===== config.mk =====
export PLATFORM = ihp-sg13g2
export DESIGN_NAME = mem_port_arbiter
export DESIGN_NICKNAME = d
export VERILOG_FILES = /design/src/rtl/mem_arb_pkg.sv /design/src/rtl/mem_port_arbiter_starve.sv /design/src/rtl/mem_port_arbiter.sv
export SDC_FILE = /design/constraint.sdc
export NUM_CORES = 1
export LEC_CHECK = 0
export ABC_AREA = 1
export BUFFER_PORTS_ARGS = -buffer_cell sg13g2_buf_2
export CAP_MARGIN = 5
export CORE_UTILIZATION = 35
export CTS_BUF_LIST = sg13g2_buf_4
export CTS_CLUSTER_DIAMETER = 120
export DETAILED_ROUTE_END_ITERATION = 8
export PLACE_DENSITY = 0.93
export SLEW_MARGIN = 0
export SYNTH_ARGS = -nofsm -noshare
export SYNTH_HDL_FRONTEND = slang
export SYNTH_SLANG_ARGS = --single-unit

===== constraint.sdc =====
create_clock -name clk -period 1.8 [get_ports clk]
set_clock_uncertainty 0.1 [all_clocks]
set_input_delay 0.27 -clock clk [delete_from_list [all_inputs] [get_ports clk]]
set_output_delay 0.27 -clock clk [all_outputs]
set_load 0.01 [all_outputs]

===== src/rtl/mem_arb_pkg.sv =====
// mem_arb_pkg: shared types for the IF/MEM unified memory port arbiter.
package mem_arb_pkg;

   localparam int LAT_CNT_W = 4;

   typedef enum logic {
      ARB_IDLE,
      ARB_BUSY
   } arb_state_t;

   typedef enum logic {
      OWN_IF,
      OWN_MEM
   } arb_owner_t;

   function automatic logic [LAT_CNT_W-1:0] lat_load(input int lat);
      return LAT_CNT_W'(lat);
   endfunction

endpackage


===== src/rtl/mem_port_arbiter_starve.sv =====
// arb_starve_ctr: saturating count of MEM grants made while IF waits.
// Used by mem_port_arbiter only when MEM_ARB_STARVE_GUARD_EN is defined.
module arb_starve_ctr
   import mem_arb_pkg::*;
#(
   parameter int STARVE_MAX = 4
) (
   input  logic clk,
   input  logic reset,
   input  logic grant_if,
   input  logic grant_mem,
   input  logic if_pending,
   output logic force_if
);

   localparam int CW = (STARVE_MAX < 1) ? 1 : $clog2(STARVE_MAX + 1);
   localparam logic [CW-1:0] LIM = CW'(STARVE_MAX);

   logic [CW-1:0] cnt;

   always_ff @(posedge clk) begin
      if (!reset) begin
         cnt <= '0;
      end else if (grant_if) begin
         cnt <= '0;
      end else if (grant_mem && if_pending && cnt != LIM) begin
         cnt <= cnt + CW'(1);
      end
   end

   assign force_if = (cnt == LIM);

endmodule


===== src/rtl/mem_port_arbiter.sv =====
// mem_port_arbiter: shares one single-ported memory between IF and MEM.
// Define MEM_ARB_STARVE_GUARD_EN to bound how long MEM may starve IF.
module mem_port_arbiter
   import mem_arb_pkg::*;
#(
   parameter int ADDR_W     = 32,
   parameter int DATA_W     = 32,
   parameter int MEM_LAT    = 2,
   parameter int STARVE_MAX = 4
) (
   input  logic                clk,
   input  logic                reset,
   input  logic                if_req,
   input  logic [ADDR_W-1:0]   if_addr,
   output logic [DATA_W-1:0]   if_rdata,
   output logic                if_valid,
   output logic                if_stall,
   input  logic                mem_req,
   input  logic                mem_we,
   input  logic [ADDR_W-1:0]   mem_addr,
   input  logic [DATA_W-1:0]   mem_wdata,
   input  logic [DATA_W/8-1:0] mem_be,
   output logic [DATA_W-1:0]   mem_rdata,
   output logic                mem_valid,
   output logic                mem_stall,
   output logic                m_req,
   output logic                m_we,
   output logic [ADDR_W-1:0]   m_addr,
   output logic [DATA_W-1:0]   m_wdata,
   output logic [DATA_W/8-1:0] m_be,
   input  logic [DATA_W-1:0]   m_rdata,
   output logic                busy
);

   localparam logic [LAT_CNT_W-1:0] LAT = lat_load(MEM_LAT);
   localparam logic [LAT_CNT_W-1:0] ONE = LAT_CNT_W'(1);

   arb_state_t           state, state_nx;
   arb_owner_t           owner, owner_nx;
   logic [LAT_CNT_W-1:0] cnt, cnt_nx;
   logic                 cancel, cancel_nx;

   logic if_q, mem_q;
   logic pick_if, pick_mem;
   logic grant_if, grant_mem;
   logic force_if;
   logic own_req, done, deliver;

   // Holding reset low masks requests, so every output collapses to 0.
   assign if_q  = if_req & reset;
   assign mem_q = mem_req & reset;

`ifdef MEM_ARB_STARVE_GUARD_EN
   arb_starve_ctr #(
      .STARVE_MAX (STARVE_MAX)
   ) u_starve (
      .clk        (clk),
      .reset      (reset),
      .grant_if   (grant_if),
      .grant_mem  (grant_mem),
      .if_pending (if_q),
      .force_if   (force_if)
   );
`else
   // Strict MEM priority; only a nonsensical STARVE_MAX flips this.
   assign force_if = (STARVE_MAX < 1);
`endif

   assign pick_if  = if_q & (force_if | ~mem_q);
   assign pick_mem = mem_q & ~pick_if;

   assign own_req = (owner == OWN_MEM) ? mem_q : if_q;

   always_comb begin
      state_nx  = state;
      owner_nx  = owner;
      cnt_nx    = cnt;
      cancel_nx = cancel;
      grant_if  = 1'b0;
      grant_mem = 1'b0;
      done      = 1'b0;
      unique case (state)
         ARB_IDLE: begin
            unique case (1'b1)
               pick_mem: begin
                  grant_mem = 1'b1;
                  owner_nx  = OWN_MEM;
               end
               pick_if: begin
                  grant_if = 1'b1;
                  owner_nx = OWN_IF;
               end
               default: ;
            endcase
            if (grant_if | grant_mem) begin
               state_nx  = ARB_BUSY;
               cnt_nx    = LAT;
               cancel_nx = 1'b0;
            end
         end
         ARB_BUSY: begin
            cnt_nx = cnt - ONE;
            if (!own_req) begin
               cancel_nx = 1'b1;
            end
            if (cnt == ONE) begin
               done     = 1'b1;
               state_nx = ARB_IDLE;
            end
         end
         default: ;
      endcase
   end

   always_ff @(posedge clk) begin
      if (!reset) begin
         state  <= ARB_IDLE;
         owner  <= OWN_IF;
         cnt    <= '0;
         cancel <= 1'b0;
      end else begin
         state  <= state_nx;
         owner  <= owner_nx;
         cnt    <= cnt_nx;
         cancel <= cancel_nx;
      end
   end

   // A withdrawn owner still lets the access drain; only the reply is dropped.
   assign deliver = done & ~cancel & own_req;

   assign if_valid  = deliver & (owner == OWN_IF);
   assign mem_valid = deliver & (owner == OWN_MEM);
   assign if_rdata  = if_valid ? m_rdata : '0;
   assign mem_rdata = mem_valid ? m_rdata : '0;
   assign if_stall  = if_q & ~if_valid;
   assign mem_stall = mem_q & ~mem_valid;

   assign m_req   = grant_if | grant_mem;
   assign m_we    = grant_mem & mem_we;
   assign m_addr  = grant_mem ? mem_addr :
                    grant_if  ? if_addr  : '0;
   assign m_wdata = grant_mem ? mem_wdata : '0;
   assign m_be    = grant_mem ? mem_be : '0;

   assign busy = reset & (state == ARB_BUSY);

endmodule


=== Word level (Yosys, flattened, before mapping) ===
Cells that the tools add are included.

* Add/sub/neg operators: 1
* Bitwise gates (word level): 21
* Equal/unequal tests: 3
* Reductions and logical operators: 3
* Mux-type cells: 24

{| class="wikitable"
|+ Operator list
! cell !! count
|-
| $mux 32 || 5
|-
| $mux 1 || 13
|-
| $and 1x1->1 || 12
|-
| $mux 4 || 2
|-
| $pmux 4 s2 || 1
|-
| $not 1->1 || 7
|-
| $pmux 1 s2 || 3
|-
| $eq 4x1->1 const B || 1
|-
| $ne 2x2->1 const B || 2
|-
| $reduce_and 2->1 || 2
|-
| $sub 4x1->4 const B || 1
|-
| $or 1x1->1 || 2
|-
| $reduce_bool 2->1 || 1
|}

* Word-level logic and storage cells: 56
* Output and inout port bits: 139
* Register bits after elaboration: 7

=== Depth between registers and ports, before layout ===
Gate-level depths: netlist of run 1.

* Depth after elaboration: 10
* Mapped depth: 9
* Mapped depth without buffers: 6

=== Least setup slack after synthesis of run 1 ===
Ideal clock, no wire load.

* Path kind: input to output
* Start point: input port reset
* End point: output port mem_rdata[21]
* Slack: 0.551 ns
* Stages: 9
* Arrival time: 0.879 ns
* Path through: buf_8 -> nand2_2 -> nand2_2 -> nand2_2 -> nor2b_2 -> nand3_1 -> buf_4 -> buf_8 -> nor2_1

* Cells in the longest elaborated chain, start to end: 5
* Elaborated cells between the ends (all ways): 6

{| class="wikitable"
|+ Ends and longest elaborated chain
! item !! RTL line !! RTL
|-
| from (decl) || mem_port_arbiter.sv:12 || <nowiki>input logic reset,</nowiki>
|-
| $and 1x1->1, on equally long branches || mem_port_arbiter.sv:50, mem_port_arbiter.sv:51 ||
|-
| $mux 1 (*) || mem_port_arbiter.sv:72 || <nowiki>assign own_req = (owner == OWN_MEM) ? mem_q : if_q;</nowiki>
|-
| $and 1x1->1 (*) || mem_port_arbiter.sv:130 || <nowiki>assign deliver = done & ~cancel & own_req;</nowiki>
|-
| $and 1x1->1 (*) || mem_port_arbiter.sv:133 || <nowiki>assign mem_valid = deliver & (owner == OWN_MEM);</nowiki>
|-
| $mux 32 (*) || mem_port_arbiter.sv:135 || <nowiki>assign mem_rdata = mem_valid ? m_rdata : '0;</nowiki>
|-
| to (decl) || mem_port_arbiter.sv:23 || <nowiki>output logic [DATA_W-1:0] mem_rdata,</nowiki>
|}

Every way passes the cells marked *; elsewhere a longest branch is shown, timed or not.

=== Worst setup path in the final report of run 1 ===
* Start point: register cnt[0]
* End point: output port if_rdata[31]

* Cells in the longest elaborated chain, start to end: 7

{| class="wikitable"
|+ Ends and longest elaborated chain
! item !! RTL line !! RTL
|-
| from (decl) || mem_port_arbiter.sv:40 || <nowiki>logic [LAT_CNT_W-1:0] cnt, cnt_nx;</nowiki>
|-
| from (signal assigned) || mem_port_arbiter.sv:124 || <nowiki>cnt <= cnt_nx;</nowiki>
|-
| $eq 4x1->1 || mem_port_arbiter.sv:106 || <nowiki>if (cnt == ONE) begin</nowiki>
|-
| $mux 1 || mem_port_arbiter.sv:106 ||
|-
| $mux 1 || mem_port_arbiter.sv:82 || <nowiki>unique case (state)</nowiki>
|-
| $and 1x1->1 (2 in series) || mem_port_arbiter.sv:130 ||
|-
| $and 1x1->1 || mem_port_arbiter.sv:132 || <nowiki>assign if_valid = deliver & (owner == OWN_IF);</nowiki>
|-
| $mux 32 || mem_port_arbiter.sv:134 || <nowiki>assign if_rdata = if_valid ? m_rdata : '0;</nowiki>
|-
| to (decl) || mem_port_arbiter.sv:15 || <nowiki>output logic [DATA_W-1:0] if_rdata,</nowiki>
|}

Every way passes these cells.

==> results of run 1 <==
-- routing by layer --
metal / track usage / vias up / part of all wire
Metal1: - / 1501 / -
Metal2: 0.316 / 1239 / 0.56
Metal3: 0.157 / 126 / 0.36
Metal4: 0.0155 / 8 / 0.068
Metal5: 0.00469 / - / 0.0098
-- sequential cells by signal, summed over array words and instances, names as in the netlist --
name	cells
cancel	1
state	1
cnt	4
owner	1
-- final cells by class --
class                   instances  area share
clock inverters                 1    0.000988
repair buffers                304       0.494
inverters                      74      0.0731
multi-input cells             214       0.353
flip-flops and latches          7      0.0622
tie cells                       7     0.00922
clock buffers                   3     0.00790
-- cells by family after synthesis --
kind of cell,Yosys count,synth area share
DFF,7,0.111
other,1,0.00236
buffers and inverters,95,0.255
and+or+nand+nor,173,0.509
AOI/OAI and AO/OA,41,0.122
-- Yosys cell counts --
cell and n:
nor2_2 52, nand2_1 44, tiehi 1, nor2b_1 40, a21oi_1 4, nor3_1 3
o21ai_1 36, nand2_2 4, buf_1 4, nor2b_2 2, dfrbpq_1 7, and2_1 1
nand2b_1 1, nand3b_1 1, nand3_1 6, nor2_1 19, a21o_1 1, buf_16 3
buf_8 4, inv_1 74, buf_2 4, buf_4 6
-- worst paths after layout --
check	endpoint	slack [ns]	cells after the start
setup / recovery	if_rdata[31]	0.11	8
hold / removal	cnt[3]	0.23	3
setup reg to reg	state	0.75	6
hold reg to reg	cnt[2]	0.24	2
-- worst min-delay path, delay by kind of cell --
kind	cells	cell delay, ns
AO/OA/AOI/OAI	1	0.05
buffers and inverters	1	0.10
AND/OR/NAND/NOR	1	0.04
-- power by group --
| group | total [mW] | switching (mW) | internal, mW |
|---|---|---|---|
| Clock | 0.104 | 0.0417 | 0.0626 |
| Sequential | 0.242 | 0.0132 | 0.229 |
| Combinational | 0.345 | 0.169 | 0.176 |
==> metrics.csv, run 1 <==
metric,value,unit
status,"complete, no violations",
setup_tns,0,ns
fillers,457,
cts-root-buf,buf_4,
cp.arrival,1.32,ns
fmaxAchievable,0.591,GHz
critPathLaunchType,flop,
cts_sinks,7,
design_area,5510,µm²
power.density,126,nW/µm²
viasPerCell,4.71,
vias,2874,
netlist.area_leader.share,0.184,
dp_slack,0.188,ns
totalPowerFinal,0.692,mW
postSynthCellCount,317,
dieArea,16600,µm²
layout.nets,748,
grt_max_degree,9,
cts_max_level,1,
yosysWarnings,1,
syn_avg_cell_area,9.71,µm²
relSlewSlack,0.904,
critPathSlowestCell,dfrbpq_1,
end_kind,primary output,
ant_nets,0,
cts_hold_buf,0,
grt_pass1_wl,21000,µm
fp.dieW,129,µm
diodes,0,
fin_crit_sh,0.940,
slowest_delay,0.24,ns
cts_setup_buffers,0,
hold_path.class,input port to flop,
synth_area_leaders,"nor2_2 18%, inv_1 13%, nor2b_1 12%",
dp_hpwl,14000,µm
leakage,232,nW
netlist_area,3080,µm²
post_cts_resize_count,0,
num_rows,24,
vdd_drop_max,1.88,mV
crit_chain,nor2b_2 > nand2_1 > nor2_2 > nand3_1 > buf_4 > buf_1 > nor2_1 > buf_2,
crit_family,simple AND/OR/NAND/NOR gates,
report.final.slew_viol_count,0,
clk_pin_slew_worst_paths,0.04,ns
post-route-util,0.652,
start_util,0.364,
dieHeight,129,µm
grt-ovfl-total,0,
drive_gt1_frac,0.556,
hold_viol,0,
coreArea,8450,µm²
area_delta_synth_final,79.0,%
seq_area,343,µm²
crit_start,cnt[0],
post_drt_wl_per_cell,25.0,µm
setup_viol,0,
cts_tree,built,
drt-pass1-iter-count,4,
timing.max_cap.violations,0,
routedLengthmetal2,8530,µm
period_needed,1.69,ns
route.detailed.drc,0,
ys_seq_elements,7,
postPlaceCellArea,5460,µm²
multi_input_area,1940,µm²
wl_metal3,5540,µm
worstSkewPairLatency,0.16,ns
path_max_fanout,8,
wirelength,15300,µm
required,1.43,ns
drv_fanout,0,
antenna_found_initial,0,
mostFrequentLayoutCell,buf_2,
yosysTopAreaCell,nor2_2,
metal4_length,1040,µm
num_tap_cells,0,
path_buf_inv,3,
drt_iter0_drc,207,
track_usage,0.118,
rsz0062_at_grt,false,
ys_seq_area_frac,0.111,
critPathKind,flop to primary output,
dp.cells,606,
mostFrequentLayoutCells,"276 x buf_2, 75 x inv_1, 52 x nor2_2",
timing.hold.ws,0.229,ns
layoutNonFillerInstCount,610,
cts_buffer_depth,2,
yosysUniqueCellTypes,22,
place_congestion,0.676,
grt_pass1_vias,2713,
cts_buffers,3,
tightest_slew,0.240,ns
worst_hold_startpoint,reset,
timing.final.ws_setup,0.109,ns
io_pins,276,
rr_startpoint,state,
io_buffers,275,
Power figures use the tool's default switching activity.
==> run 2: changes to the inputs <==
clock period = 1.7 ns   (was 1.8 ns; I/O delays follow)
==> run 2 against run 1 <==
Net effect:
- power increased by 5.8%
- setup slack better by 0.022 ns
- first-iteration DRC count up 3.9%
- via count is 2.9% higher
- count of clock-buffer cells in the layout stayed put
- sequential share of layout area about the same
- critical path type unchanged
- largest cell class unchanged
==> metrics.csv, run 2 (synthesis results as in run 1) <==
metric,value,unit,change
viasPerCell,4.82,,+2.3%
dp_slack,0.165,ns,-0.0230 ns
hold_viol,0,,unchanged
io_buffers,275,,unchanged
mostFrequentLayoutCell,buf_2,,
cts_sinks,7,,unchanged
worstRegToRegCells,5,,-1
post_drt_wl_per_cell,25.3,µm,+1.0%
setup_tns,0,ns,unchanged
grt_pass1_wl,21400,µm,+2.2%
num_tap_cells,0,,unchanged
period_needed,1.57,ns,
clk_pin_slew_worst_paths,0.03,ns,about the same
timing.max_cap.violations,0,,unchanged
cts_setup_buffers,0,,unchanged
dieHeight,129,µm,unchanged
start_util,0.364,,unchanged
worstSkewPairLatency,0.16,ns,about the same
critPathKind,flop to primary output,,
report.final.slew_viol_count,0,,unchanged
cts_max_level,1,,unchanged
antenna_found_initial,0,,unchanged
drv_fanout,0,,unchanged
drt-pass1-iter-count,4,,unchanged
tightest_slew,0.226,ns,-0.0138 ns
fmaxAchievable,0.637,GHz,
drt_iter0_drc,215,,+3.9%
crit_end,if_rdata[31],,
vias,2958,,+2.9%
ant_nets,0,,unchanged
layout.nets,752,,+0.53%
dp.cells,610,,+0.66%
route.detailed.drc,0,,unchanged
rr_startpoint,state,,
largest_register,cnt,,
power.density,132,nW/µm²,+5.1%
diodes,0,,unchanged
cts_buffers,3,,unchanged
leakage,224,nW,-3.4%
layoutNonFillerInstCount,614,,+0.66%
dieArea,16600,µm²,unchanged
drive_gt1_frac,0.560,,+0.00452
grt_max_degree,9,,unchanged
status,"complete, no violations",,
num_rows,24,,unchanged
cts-root-buf,buf_4,,
fp.dieW,129,µm,unchanged
largest_reg_flops,4,,unchanged
cp.arrival,1.21,ns,-0.11 ns
hold_path.class,input port to flop,,
path_max_fanout,8,,unchanged
crit_start,owner,,
fillers,477,,+4.4%
wirelength,15500,µm,+1.7%
grt_pass1_vias,2884,,+6.3%
critPathLaunchType,flop,,
setup_viol,0,,unchanged
timing.final.ws_setup,0.131,ns,+0.0223 ns
area_delta_synth_final,80.2,%,
track_usage,0.120,,+0.00213
timing.rr.end,state,,
fin_crit_sh,0.923,,
grt-ovfl-total,0,,unchanged
dp_hpwl,14300,µm,+2.5%
place_congestion,0.693,,+2.5%
cts_tree,built,,
mostFrequentLayoutCells,"280 x buf_2, 75 x inv_1, 52 x nor2_2",,
required,1.34,ns,-0.09 ns
r2r_setup_slack,0.65,ns,-0.10 ns
rsz0062_at_grt,false,,
relSlewSlack,0.910,,+0.00549
coreArea,8450,µm²,unchanged
end_kind,primary output,,
vdd_drop_max,2.53,mV,+35%
io_pins,276,,unchanged
cts_buffer_depth,2,,unchanged
timing.hold.ws,0.201,ns,-0.0284 ns
run 2: worst min-delay path by stage:
stage	end	cells after the start	startpoint	slack, ns
floorplan	cnt[2]	2	cnt[2]	0.19
global placement	cnt[2]	2	cnt[2]	0.21
detailed placement	cnt[2]	2	cnt[2]	0.22
CTS	state	3	reset	0.20
global route	state	3	reset	0.21
finish	state	3	reset	0.20
run 2: layout make-up:
type | instances | area (µm²) | share of cell area
inverters | 74 | 403 | 0.0726
clock buffers | 3 | 43.5 | 0.00785
flip-flops and latches | 7 | 345 | 0.0621
tie cells | 7 | 50.8 | 0.00916
repair buffers | 308 | 2760 | 0.497
clock inverters | 1 | 5.44 | 0.000981
multi-input cells | 214 | 1940 | 0.350
run 2: report_power, final:
group | switching [mW] | internal, mW
Sequential | 0.0144 | 0.243
Combinational | 0.180 | 0.188
Clock | 0.0397 | 0.0662
run 2: what timing repair did:
action,in CTS,in global routing
endpoints found under the setup margin,0,41
gates resized for setup,0,6
hold buffers,0,0
run 2: per-layer routing:
metal   vias up  wire (µm)  global-route usage
Metal5        -         46             0.00156
Metal4        2        734             0.00661
Metal3      112       5870               0.170
Metal2     1339       8870               0.322
Metal1     1505          -                   -
run 2: metrics by stage:
stage	instance area [µm²]	util	power [mW]
after global routing	5550	0.657	0.778
after floorplan	3120	-	0.423
after detailed placement	5490	0.650	0.623
after CTS	5540	0.655	0.732
final	5550	0.657	0.732
after global placement	5490	0.650	0.609
run 2: critical path: stages (launching register included):
cell,delay [ns]
dfrbpq_1,0.24
inv_1,0.10
nand2_1,0.08
nor2b_2,0.12
nand3_1,0.08
buf_4,0.11
buf_2,0.13
nor2_1,0.09
buf_2,0.11
==> run 3: changes to the inputs <==
PLACE_DENSITY = unset   (was 0.93)
PLACE_DENSITY_LB_ADDON = 0.05   (was unset)
==> run 3 against run 2 <==
Net effect:
- critical path type unchanged
- count of clock-buffer cells in the layout unchanged
- global-route usage up 0.063 points
- power about the same
- die area unchanged
- non-clock buffer count unchanged
- sequential share of layout area about the same
- setup slack better by 0.0067 ns
- final cell count unchanged
- via count down 1.9%
- first-iteration DRC count down 17%
==> metrics.csv, run 3 (synthesis results as in run 1) <==
metric,value,unit,change
status,"complete, no violations",,
top_usage_layer,Metal2,,
io_pins,276,,unchanged
mostFrequentLayoutCells,"281 x buf_2, 75 x inv_1, 52 x nor2_2",,
rsz0062_at_grt,false,,
critPathLaunchType,flop,,
cts_max_level,1,,unchanged
start_util,0.364,,unchanged
cts_sinks,7,,unchanged
layout.nets,752,,unchanged
hold_viol,0,,unchanged
drt-pass1-iter-count,7,,+3
leakage,223,nW,-0.25%
setup_viol,0,,unchanged
timing.max_cap.violations,0,,unchanged
power.density,131,nW/µm²,-0.76%
antenna_found_initial,0,,unchanged
fp.dieW,129,µm,unchanged
num_rows,24,,unchanged
worstSkewPairLatency,0.17,ns,about the same
wirelength,15200,µm,-2.0%
path_max_fanout,8,,unchanged
end_kind,primary output,,
dieHeight,129,µm,unchanged
clk_pin_slew_worst_paths,0.04,ns,about the same
tightest_slew,0.220,ns,-0.00614 ns
report.final.slew_viol_count,0,,unchanged
seq_area,345,µm²,unchanged
grt_use_metal4,0,,-0.00661
multi_input_area,1940,µm²,unchanged
metal3_usage,0.193,,+0.0229
viasPerCell,4.73,,-1.9%
grt_max_degree,9,,unchanged
vdd_drop_max,2.70,mV,+6.6%
cts_buffer_depth,2,,unchanged
place_congestion,0.684,,-1.4%
grt_pass1_vias,2847,,-1.3%
grt_pass1_wl,21400,µm,-0.17%
setup_tns,0,ns,unchanged
cts-root-buf,buf_4,,
critPathKind,flop to primary output,,
dp_hpwl,13900,µm,-2.7%
vias,2903,,-1.9%
largest_register,cnt,,
cts_buffers,3,,unchanged
layoutNonFillerInstCount,614,,unchanged
period_needed,1.56,ns,-0.00669 ns
post_drt_wl_per_cell,24.8,µm,-2.0%
hold_path.class,input port to flop,,
dieArea,16600,µm²,unchanged
diodes,0,,unchanged
largest_reg_flops,4,,unchanged
mostFrequentLayoutCell,buf_2,,
coreArea,8450,µm²,unchanged
required,1.34,ns,about the same
route.detailed.drc,0,,unchanged
num_tap_cells,0,,unchanged
relSlewSlack,0.912,,+0.00245
drive_gt1_frac,0.570,,+0.00977
ant_nets,0,,unchanged
grtUsagemetal2,0.304,,-0.0184
dp.cells,608,,-0.33%
track_usage,0.121,,+0.000626
area_delta_synth_final,81.4,%,
io_buffers,275,,unchanged
drt_iter0_drc,178,,-17%
grt-ovfl-total,0,,unchanged
drv_fanout,0,,unchanged
fmaxAchievable,0.640,GHz,+0.43%
fillers,496,,+4.0%
timing.hold.ws,0.177,ns,-0.0232 ns
cp.arrival,1.21,ns,about the same
cts_tree,built,,
fin_crit_sh,0.919,,-0.00394
## run 3: cell count changes in the layout (fill, tap and decap cells not counted)
cell and change:
buf_1 -6, buf_2 +1, buf_4 +5
## run 3: per-stage QoR
stage	util	total power, mW	worst slack [ns]	area (µm²)
after floorplan	-	0.423	0.481	3120
after global routing	0.661	0.778	0.00947	5590
after global placement	0.649	0.614	0.203	5480
after detailed placement	0.649	0.619	0.114	5480
final	0.661	0.731	0.138	5590
after CTS	0.655	0.730	0.0178	5530
## run 3: cell type report
| class | instances | area share |
|---|---|---|
| flip-flops and latches | 7 | 0.0617 |
| multi-input cells | 214 | 0.348 |
| inverters | 74 | 0.0721 |
| clock inverters | 1 | 0.000974 |
| tie cells | 7 | 0.00909 |
| clock buffers | 3 | 0.00779 |
| repair buffers | 308 | 0.500 |
## run 3: metal layers
metal,up-vias,wire length (µm)
Metal5,-,11
Metal4,4,417
Metal3,78,6720
Metal2,1313,8050
Metal1,1508,-
## run 3: worst max-delay path: stages, from the launching register on
cell and delay (ns):
dfrbpq_1 0.23, inv_1 0.09, nand2_1 0.07, nor2b_2 0.12, nand3_1 0.08, buf_2 0.13, buf_2 0.15, nor2_2 0.06
buf_2 0.10
## run 3: power by group
group          switching (mW)  internal (mW)  total (mW)
Sequential             0.0136          0.243       0.257
Clock                  0.0431         0.0662       0.109
Combinational           0.174          0.191       0.365
Total                   0.231          0.500       0.731
## run 3: timing repair
item	4_1_cts	5_1_grt
pin swaps	0	1
resized for setup	1	10
hold buffers	0	0
endpoints found under the setup margin	7	59
setup buffers	0	2
## run 3: worst paths after layout
check	from	endpoint	slack (ns)	cells after the start
worst max-delay path	owner	mem_rdata[5]	0.14	8
worst min register to register	cnt[0]	cnt[0]	0.22	1
worst min-delay path	reset	cnt[3]	0.18	3
worst max register to register	state	state	0.64	6
